### src/rtl/gpio_in_filter.sv
// gpio_in_filter: per-pin synchronizer + debounce ahead of the gpio input path.
// Ports: clk, rst (sync, active-high); pad_i raw pads; filt_en_i per-pin
// debounce enable (0 = bypass); db_limit_i stable cycles needed to accept;
// pins_o filtered levels; rise_o/fall_o one-cycle accepted-edge pulses.
// Build option: define GPIO_FILT_EDGE_EN to build the edge-pulse flops;
// otherwise rise_o/fall_o are tied to 0 (ports kept).
module gpio_in_filter #(
  parameter int WIDTH       = 8,
  parameter int SYNC_STAGES = 2,
  parameter int CNT_W       = 16
) (
  input  logic             clk,
  input  logic             rst,
  input  logic [WIDTH-1:0] pad_i,
  input  logic [WIDTH-1:0] filt_en_i,
  input  logic [CNT_W-1:0] db_limit_i,
  output logic [WIDTH-1:0] pins_o,
  output logic [WIDTH-1:0] rise_o,
  output logic [WIDTH-1:0] fall_o
);

  logic [WIDTH-1:0] sync_q [SYNC_STAGES];
  logic [WIDTH-1:0] sync;
  logic [WIDTH-1:0] stable_q;
  logic [CNT_W-1:0] cnt_q [WIDTH];
  logic [CNT_W:0]   cnt_inc [WIDTH];
  logic [WIDTH-1:0] differ;
  logic [WIDTH-1:0] reached;
  logic [WIDTH-1:0] accept;

  // pad_i feeds nothing but the first synchronizer stage
  always_ff @(posedge clk) begin
    if (rst) begin
      for (int s = 0; s < SYNC_STAGES; s++) begin
        sync_q[s] <= '0;
      end
    end else begin
      sync_q[0] <= pad_i;
      for (int s = 1; s < SYNC_STAGES; s++) begin
        sync_q[s] <= sync_q[s-1];
      end
    end
  end

  assign sync = sync_q[SYNC_STAGES-1];

  // Compare is done one bit wider so cnt+1 never wraps; limit 0 and
  // limit 1 both accept on the first differing cycle.
  always_comb begin
    differ  = sync ^ stable_q;
    reached = '0;
    for (int i = 0; i < WIDTH; i++) begin
      cnt_inc[i] = {1'b0, cnt_q[i]} + (CNT_W+1)'(1);
      reached[i] = cnt_inc[i] >= {1'b0, db_limit_i};
    end
    accept = differ & (~filt_en_i | reached);
  end

  // Any cycle where sync matches the stable level clears the count,
  // so a single-cycle glitch restarts debouncing from zero.
  always_ff @(posedge clk) begin
    if (rst) begin
      stable_q <= '0;
      for (int i = 0; i < WIDTH; i++) begin
        cnt_q[i] <= '0;
      end
    end else begin
      stable_q <= stable_q ^ accept;
      for (int i = 0; i < WIDTH; i++) begin
        if (differ[i] && !accept[i]) begin
          cnt_q[i] <= cnt_inc[i][CNT_W-1:0];
        end else begin
          cnt_q[i] <= '0;
        end
      end
    end
  end

  assign pins_o = stable_q;

`ifdef GPIO_FILT_EDGE_EN
  logic [WIDTH-1:0] rise_q;
  logic [WIDTH-1:0] fall_q;

  // Pulses register on the same edge that flips the stable level.
  always_ff @(posedge clk) begin
    if (rst) begin
      rise_q <= '0;
      fall_q <= '0;
    end else begin
      rise_q <= accept & sync;
      fall_q <= accept & ~sync;
    end
  end

  assign rise_o = rise_q;
  assign fall_o = fall_q;
`else
  assign rise_o = '0;
  assign fall_o = '0;
`endif

endmodule
### config.mk
export PLATFORM = ihp-sg13g2
export DESIGN_NAME = gpio_in_filter
export DESIGN_NICKNAME = d
export VERILOG_FILES = /design/src/rtl/gpio_in_filter.sv
export SDC_FILE = /design/constraint.sdc
export NUM_CORES = 1
export LEC_CHECK = 0
export BUFFER_PORTS_ARGS = -buffer_cell sg13g2_buf_2
export CAP_MARGIN = 20
export CORE_MARGIN = 24
export CORE_UTILIZATION = 61
export CTS_BUF_LIST = sg13g2_buf_8
export CTS_CLUSTER_DIAMETER = 30
export DETAILED_ROUTE_END_ITERATION = 10
export GPL_TIMING_DRIVEN = 0
export PLACE_DENSITY = 0.8
export SLEW_MARGIN = 20
export SYNTH_ARGS = -nofsm -noshare
export SYNTH_HDL_FRONTEND = slang
export SYNTH_SLANG_ARGS = --single-unit
### constraint.sdc
create_clock -name clk -period 2.33 [get_ports clk]
set_clock_uncertainty 0.1 [all_clocks]
set_input_delay 0 -clock clk [delete_from_list [all_inputs] [get_ports clk]]
set_output_delay 0 -clock clk [all_outputs]
set_load 0.02 [all_outputs]
==> impl_summary.md, run 1 <==
Clock network
Clock tree synthesis selected as its root buffer the cell sg13g2_buf_8. The clock tree from TritonCTS is built. The largest buffer count on any clock path is 3.

The clock transition at the registers of the reported paths is 30 ps. For this design, the sink count on the clock tree is between 150 and 200. For the worst-skew pair, the clock arrives at the later sink with an insertion delay of between 300 and 400 ps. The number of H-tree levels is 5.

Counting the buffers created by CTS gives 49.

Synthesis
For this run, the number of Yosys warnings is 1. The gate count of the mapped netlist is around 1700. By area the synthesized netlist is led by sg13g2_dfrbpq_1 34%, sg13g2_nor2_1 6.5%, sg13g2_xnor2_1 6.1%. The synthesized design contains between 150 and 200 register bits. Synthesis instantiated 37 different standard cells from the library. Each instance of the synthesized netlist takes up on average between 10 and 15 um2. Summed over all instances, the cell type with the most area after synthesis is sg13g2_dfrbpq_1. The post-synthesis cell area is approximately 22000 um2. In the synthesized netlist the dominant register cell turns out to be sg13g2_dfrbpq_1. The most frequent cell after synthesis is sg13g2_nor2_1. By count the netlist is led by 197 x sg13g2_nor2_1, 152 x sg13g2_dfrbpq_1, 143 x sg13g2_o21ai_1. The share of the synthesized area in the top cell type is between 30% and 40%. Sequential elements use approximately 34% of the synthesized area.

Route
The routed wire length is between 50000 and 60000 um. In this run, the number of DRC markers left after iteration 0 of detailed routing was roughly 1300. The number of iterations in the first detailed-routing pass is 5. In the routed layout, each cell is associated on average with a via count of around 6.2. The count of nets left with antenna violations once routing finished came out at 0. The total DRC errors in the routed layout is 0.

Dividing the detail-routed wire length by the instance count gives roughly 25 um. The total vias in the final route is ~13000.

Global route
Across every metal layer, demand over resource in global routing totals around an eighth. The number of antenna violations at the first check in global routing is 0. The global-route wire length before repair is about 80000 um. Entering global routing, the biggest net connects 17 pins.

Summed over all layers, the global routing overflow is 0. The via count of the first global-routing pass was between 10000 and 15000.

Outcome
The checks that failed: max-fanout violations, negative setup slack. The flow ran to the end, but the final reports show violations.

Die
Measured along the y axis, the die boundary spans around 240 um. Tap insertion was completed with 0 tapcells. The die covers between 50000 and 60000 um2. The starting utilization of the core area is ~63%. The number of core rows is 49. The floorplan core area is roughly 35000 um2. During I/O placement, the number of pins put on the boundary was 58.

The floorplan step set the die width to between 200 and 250 um.

STA
The final critical delay including setup and external delays is between 2000 and 2500 ps. Derived from the worst setup path, the maximum achievable clock frequency is between 400 and 500 MHz. Setup repair after global routing could not meet its margin everywhere. The tightest hold path in the finished design has a slack of between 20 and 30 ps.

The share of the clock period used by the worst path after layout is 103%. The final number of hold-violating endpoints was 0. In the post-route analysis, the smallest setup slack over all paths is -80.5 ps. The summed negative setup slack over all endpoints is -137 ps. For the pin with the worst max-slew slack, the measured transition is between 300 and 400 ps. The number of max-fanout violations in the final report is 1. The number of max-slew violations in the final report is 0. The final-report setup violation count is 2.

The relative max-transition margin is 87.2%.

Run
The max capacitance violation total is 0.

Final layout
Of the cells placed in the final design, the portion with a size suffix greater than 1 is between 10% and 20%. From synthesis to final layout, the design area changed by 25.1%. The sequential cells in the finished layout cover a total of ~7500 um2. The final layout net count is 2169. The repair_antennas step left the layout with diodes totalling 0. The area of the multi-input gates is ~12000 um2. After filler insertion, the fill cell instance count of the layout stands at around 1600.

The final instance count without filler cells is about 2100. Once layout is complete, the utilization of the core stands at between 70 and 80%. Summing all non-filler instances in the final layout gives an area of around 28000 um2.

Worst setup path
STA classifies the critical path endpoint as a register. The cell depth of the worst flop-to-flop path is 22. The worst flop-to-flop path startpoint is cnt_q[0][23]. The slowest stage of the critical path belongs to the cell sg13g2_nor4_2. Data arrives at the worst endpoint at 2500 ps. The type of the worst setup path is reg2reg. The capturing point of the worst reg2reg path is cnt_q[0][28]. The reg-to-reg setup timing slack is -80 ps. The sort of element at the start of the critical path is a register. In this run the worst path has a maximum fanout of 8. The cell with the most instances on the worst path is sg13g2_buf_1. The signal on the critical path passes through buf_2, buf_4, nand4_1, nor4_2, buf_2, buf_1, buf_1, buf_1, buf_1, buf_1, buf_1, buf_1, buf_1, buf_1, buf_1, buf_1, buf_1, buf_1, buf_1, buf_1, xnor2_1, nor2_1. The required time of the critical path is between 2000 and 2500 ps. The highest cell delay on the worst timing path is ~200 ps.

Power and ir drop
In this run the power density over the cells is 234 nW/um2. The worst-case vdd ir drop is approximately 14 mV. For this design the static power due to leakage is between 600 and 700 nW.

Hold path
The class of the tightest hold or removal check is in2reg. The capture endpoint of the worst hold path is cnt_q[1][10]. The worst hold path startpoint is filt_en_i[4]. The instance count along the most critical hold path is 5.

Placed design
Routability-driven placement finished with a final weighted congestion of between 0.4 and 0.5. The instance area after placement is approximately 24000 um2. Detailed placement finished with a half-perimeter wire length of roughly 40000 um. After detailed placement, the design holds a cell count of roughly 1900. The number of buffers inserted by port buffering is 31.
[repair_timing]
item	in CTS	in global routing
pin swaps	39	74
endpoints found under the setup margin	119	125
endpoints found under the hold margin	26	0
setup buffers	62	114
hold buffers	13	0
gates resized for setup	73	103
[through the flow]
step / setup slack (ps) / power (mW)
after floorplan: 341 / 3.85
after global placement: -144 / 3.94
after detailed placement: -655 / 3.98
after CTS: 1.27 / 6.40
after global routing: -221 / 6.61
final: -80.5 / 6.44
[routing by layer]
layer	routed length (um)	track usage, %	up-vias
Metal5	299	0.0964	-
Metal4	5670	1.62	21
Metal3	21800	17.2	820
Metal2	26700	29.2	5959
Metal1	-	-	6516
[registers in the layout (all words and copies together) (netlist names)]
name	flops
pins_o	8
cnt_q	128
sync_q	16
[power breakdown]
group / switching [mW] / internal [mW]
Clock: 0.866 / 1.55
Sequential: 0.00630 / 3.56
Combinational: 0.288 / 0.174
Total: 1.16 / 5.28
[kinds of logic after synthesis]
logic type	after synthesis	share of synthesized area, %
DFF	152	33.9
and+or+nand+nor	701	28.8
other	2	0.0660
muxes	24	1.98
xor gates and xnor gates	125	8.25
AOI/OAI and AO/OA	358	16.9
buffers and inverters	292	10.1
[worst max path at each step]
stage                  from  cells past startpoint      endpoint
2_1_floorplan  cnt_q[1][16]                     15  cnt_q[1][23]
4_1_cts         cnt_q[1][5]                     16     pins_o[4]
5_1_grt        cnt_q[0][23]                     22  cnt_q[0][28]
3_3_place_gp   cnt_q[0][34]                     14  cnt_q[0][47]
6_report       cnt_q[0][23]                     22  cnt_q[0][28]
3_5_place_dp   cnt_q[0][49]                     16  cnt_q[0][53]
[cell usage in the layout (no fill, tap or decap), types with 40 or more instances in the layout]
master           Yosys  routed
sg13g2_a221oi_1     49      49
sg13g2_nand2b_1     40      40
sg13g2_tiehi         1     152
sg13g2_a21oi_1      91      88
sg13g2_buf_8         6      80
sg13g2_buf_1       142     311
sg13g2_inv_1        89      97
sg13g2_nand3_1      65      65
sg13g2_o21ai_1     143     143
sg13g2_nor2_1      197     177
sg13g2_nor2b_1      68      68
sg13g2_nand2_1     111     108
sg13g2_buf_2        43      86
sg13g2_xnor2_1      92      92
sg13g2_dfrbpq_1    152     138
[cell type report]
cell class	count	area share (%)
tie	168	4.43
clock inverter	8	0.158
clock buffer	49	4.20
sequential	152	27.2
multi-input combinational	1208	45.4
inverter	89	1.76
buffer	178	6.41
timing repair buffer	289	10.5
[worst max-delay path: cells and delay by family, from the launching register on]
family,cells,cell delay (ps)
XOR/XNOR,1,90
buffers and inverters,18,1510
AND/OR/NAND/NOR,3,410
flip-flops,1,170
No activity file was read; power rests on OpenSTA's default activity.
==> run 2, diff against run 1 <==
--- a/config.mk
+++ b/config.mk
@@ -8,12 +8,12 @@
 export BUFFER_PORTS_ARGS = -buffer_cell sg13g2_buf_2
 export CAP_MARGIN = 20
 export CORE_MARGIN = 24
-export CORE_UTILIZATION = 61
+export CORE_UTILIZATION = 37
 export CTS_BUF_LIST = sg13g2_buf_8
 export CTS_CLUSTER_DIAMETER = 30
 export DETAILED_ROUTE_END_ITERATION = 10
 export GPL_TIMING_DRIVEN = 0
-export PLACE_DENSITY = 0.8
+export PLACE_DENSITY = 0.51
 export SLEW_MARGIN = 20
 export SYNTH_ARGS = -nofsm -noshare
 export SYNTH_HDL_FRONTEND = slang
==> run 2 against run 1 <==
Compared with the run above: the flow still finishes with violations (max-fanout violations, negative setup slack); clock power about the same; sequential cell count unchanged; cell area grew 0.60%; clock-buffer cell count did not move; core utilization decreased by 31 points; critical path type unchanged; power up 0.32%; largest power group unchanged; non-clock buffer count down 7; via count fell by 5.7%; sequential share of layout area is 0.17 points lower; final cell count shrank 0.33%.
==> impl_summary.md, run 2 (synthesis gave the netlist of run 1 again) <==
Outcome
The run finished, with violations left. The checks that failed: max-fanout violations, negative setup slack.

Global route
Across every metal layer, demand over resource in global routing totals 8.51%. The first global-routing pass estimated 82600 um of wire. The total overflow reported by the global router is 0. Entering global routing, the biggest net connects 17 pins. The number of antenna violations at the first check in global routing was 0.

The via count of the first global-routing pass is approximately 12000.

Worst setup path
The worst setup path is of the reg2reg kind. Of all nets on the critical path, the largest fanout is 5. The kind of capture point of the worst setup path is a register. Data on the critical path is required at its endpoint by about 2400 ps.

The arrival time reported for the critical path endpoint is about 2400 ps. The worst setup path is launched from a register.

Die
The floorplan die height is ~290 um. The boundary pin count is 58. From left edge to right edge, the die measures just under 300 um.

For this configuration, the core starts out at a cell density of 37.9%. The die area is around 85000 um2. Tap insertion was completed with 0 tapcells. The number of core rows is 63. The floorplan core area is 58000 um2.

Clock network
Clock-pin slew was measured on the worst setup and hold paths at around 30 ps. The largest buffer count on any clock path is 3. The clock tree from TritonCTS is built. The number of buffers added by the clock tree synthesis step is about 50. Clock latency on the worst-skew pair, taken at its later pin, is between 300 and 400 ps.

In this run the clock root is driven by a sg13g2_buf_8. The number of H-tree levels is 5. The clock sink count is ~150.

STA
The number of max-fanout violations in the final report is 1. The smallest clock period supported by the final layout is computed as ~2300 ps. The relative max-transition margin is between 80% and 90%. The number of max-slew violations in the final report was 0. The smallest hold slack is approximately 26 ps.

Setup violations remaining at the end of the flow were counted as 1. The transition at the pin with the smallest max-transition slack is ~360 ps. The final number of hold-violating endpoints is 0. The maximum achievable frequency is between 400 and 500 MHz.

The share of the clock period used by the worst path after layout is 100%. Setup repair after global routing could not meet its margin everywhere. Setup total negative slack on the finished layout was measured at -4.69 ps. The final critical-path setup slack is -4.69 ps.

Final layout
Leaving out fill and tap cells, the most frequent cells in the layout are 291 x sg13g2_buf_1, 166 x sg13g2_nor2_1, 152 x sg13g2_tiehi. For this run, the post-layout net count is approximately 2200. The final standard cell utilization of the core is between 40% and 50%.

The register with the highest flop count is cnt_q. The most common cell after layout, fill and taps aside is sg13g2_buf_1. The layout-stage area growth over the synthesis result is 25.8%. The flip-flop count of the largest register after layout is approximately 130.

The total inserted antenna cells is 0. The fraction of final layout cells sized beyond drive strength 1 is ~14%.

Route
The count of nets left with antenna violations once routing finished came out at 0. The via density per instance is 5.88. The routed wire length is about 57000 um. The total DRC errors in the routed layout is 0.

Dividing the detail-routed wire length by the instance count gives about 27 um. The total vias in the final route is between 10000 and 15000. The number of iterations in the first detailed-routing pass is 5. The detailed router finished its first iteration with roughly 730 violations.

Hold path
The class of the tightest hold or removal check is in2reg.

Power and ir drop
The cell area power density is between 200 and 250 nW/um2. The leakage power of the design is just over 2000 nW. The worst-case IR drop observed on VDD is a little under 6 mV. The power consumption is 6.46 mW.

Placed design
Summed over all nets, the half-perimeter wirelength after detailed placement is 44200 um. Before CTS, the worst setup slack after placement is -786 ps. The number of buffers inserted by port buffering is 31.

The routability congestion estimate from global placement is ~0.47.

Run
The max capacitance violation total is 0.
[run 2: worst max-delay path, cell delays in order, from the launching register on]
cell	delay (ps)
sg13g2_dfrbpq_2	190
sg13g2_buf_8	70
sg13g2_nand4_1	160
sg13g2_buf_2	140
sg13g2_nor4_2	130
sg13g2_buf_2	130
sg13g2_nand3_1	100
sg13g2_xnor2_1	140
sg13g2_buf_1	100
sg13g2_buf_1	60
sg13g2_buf_1	80
sg13g2_buf_1	90
sg13g2_buf_1	80
sg13g2_buf_1	70
sg13g2_buf_1	60
sg13g2_buf_1	60
sg13g2_buf_1	70
sg13g2_buf_1	70
sg13g2_buf_1	60
sg13g2_buf_1	70
sg13g2_buf_1	80
sg13g2_nor2b_2	100
[run 2: cell type report]
cell class | instances | area (um2)
multi-input combinational | 1208 | 12500
inverter | 89 | 484
clock inverter | 8 | 43.5
clock buffer | 49 | 1160
tie | 168 | 1220
sequential | 152 | 7470
fill | 3571 | 30300
timing repair buffer | 276 | 2900
buffer | 184 | 1850
[run 2: final timing paths]
path	from	end	slack [ps]	cells after the start
worst max-delay path	cnt_q[0][49]	cnt_q[0][59]	-5	21
worst min-delay path	filt_en_i[7]	cnt_q[1][59]	30	6
worst max register to register	cnt_q[0][49]	cnt_q[0][59]	-5	21
worst min register to register	sync_q[0][2]	sync_q[0][10]	160	1
[run 2: per-layer routing]
layer   global-route usage (%)  routed length (um)  up-vias
Metal1                       -                   -     6511
Metal2                    20.5               29200     5619
Metal3                    13.9               25000      417
Metal4                   0.197                2860        8
Metal5                  0.0404                 115        -
[run 2: stage by stage]
stage	cell area (um2)	cells
5_1_grt	27700	2134
2_1_floorplan	23200	1820
3_5_place_dp	24000	1929
6_report	27700	2134
3_3_place_gp	23500	1851
4_1_cts	26600	2072
[run 2: power by group]
part	total (mW)	switching (mW)	internal (mW)
Sequential	3.56	0.00574	3.56
Combinational	0.478	0.296	0.181
Clock	2.42	0.871	1.55
Total	6.46	1.17	5.29
[run 2: what timing repair did]
action                                 CTS  global route
setup buffers                           79            92
gates resized for setup                 99           104
endpoints found under the hold margin   20             0
hold buffers                            13             0
pin swaps                               54            97
setup endpoints to repair              133           118
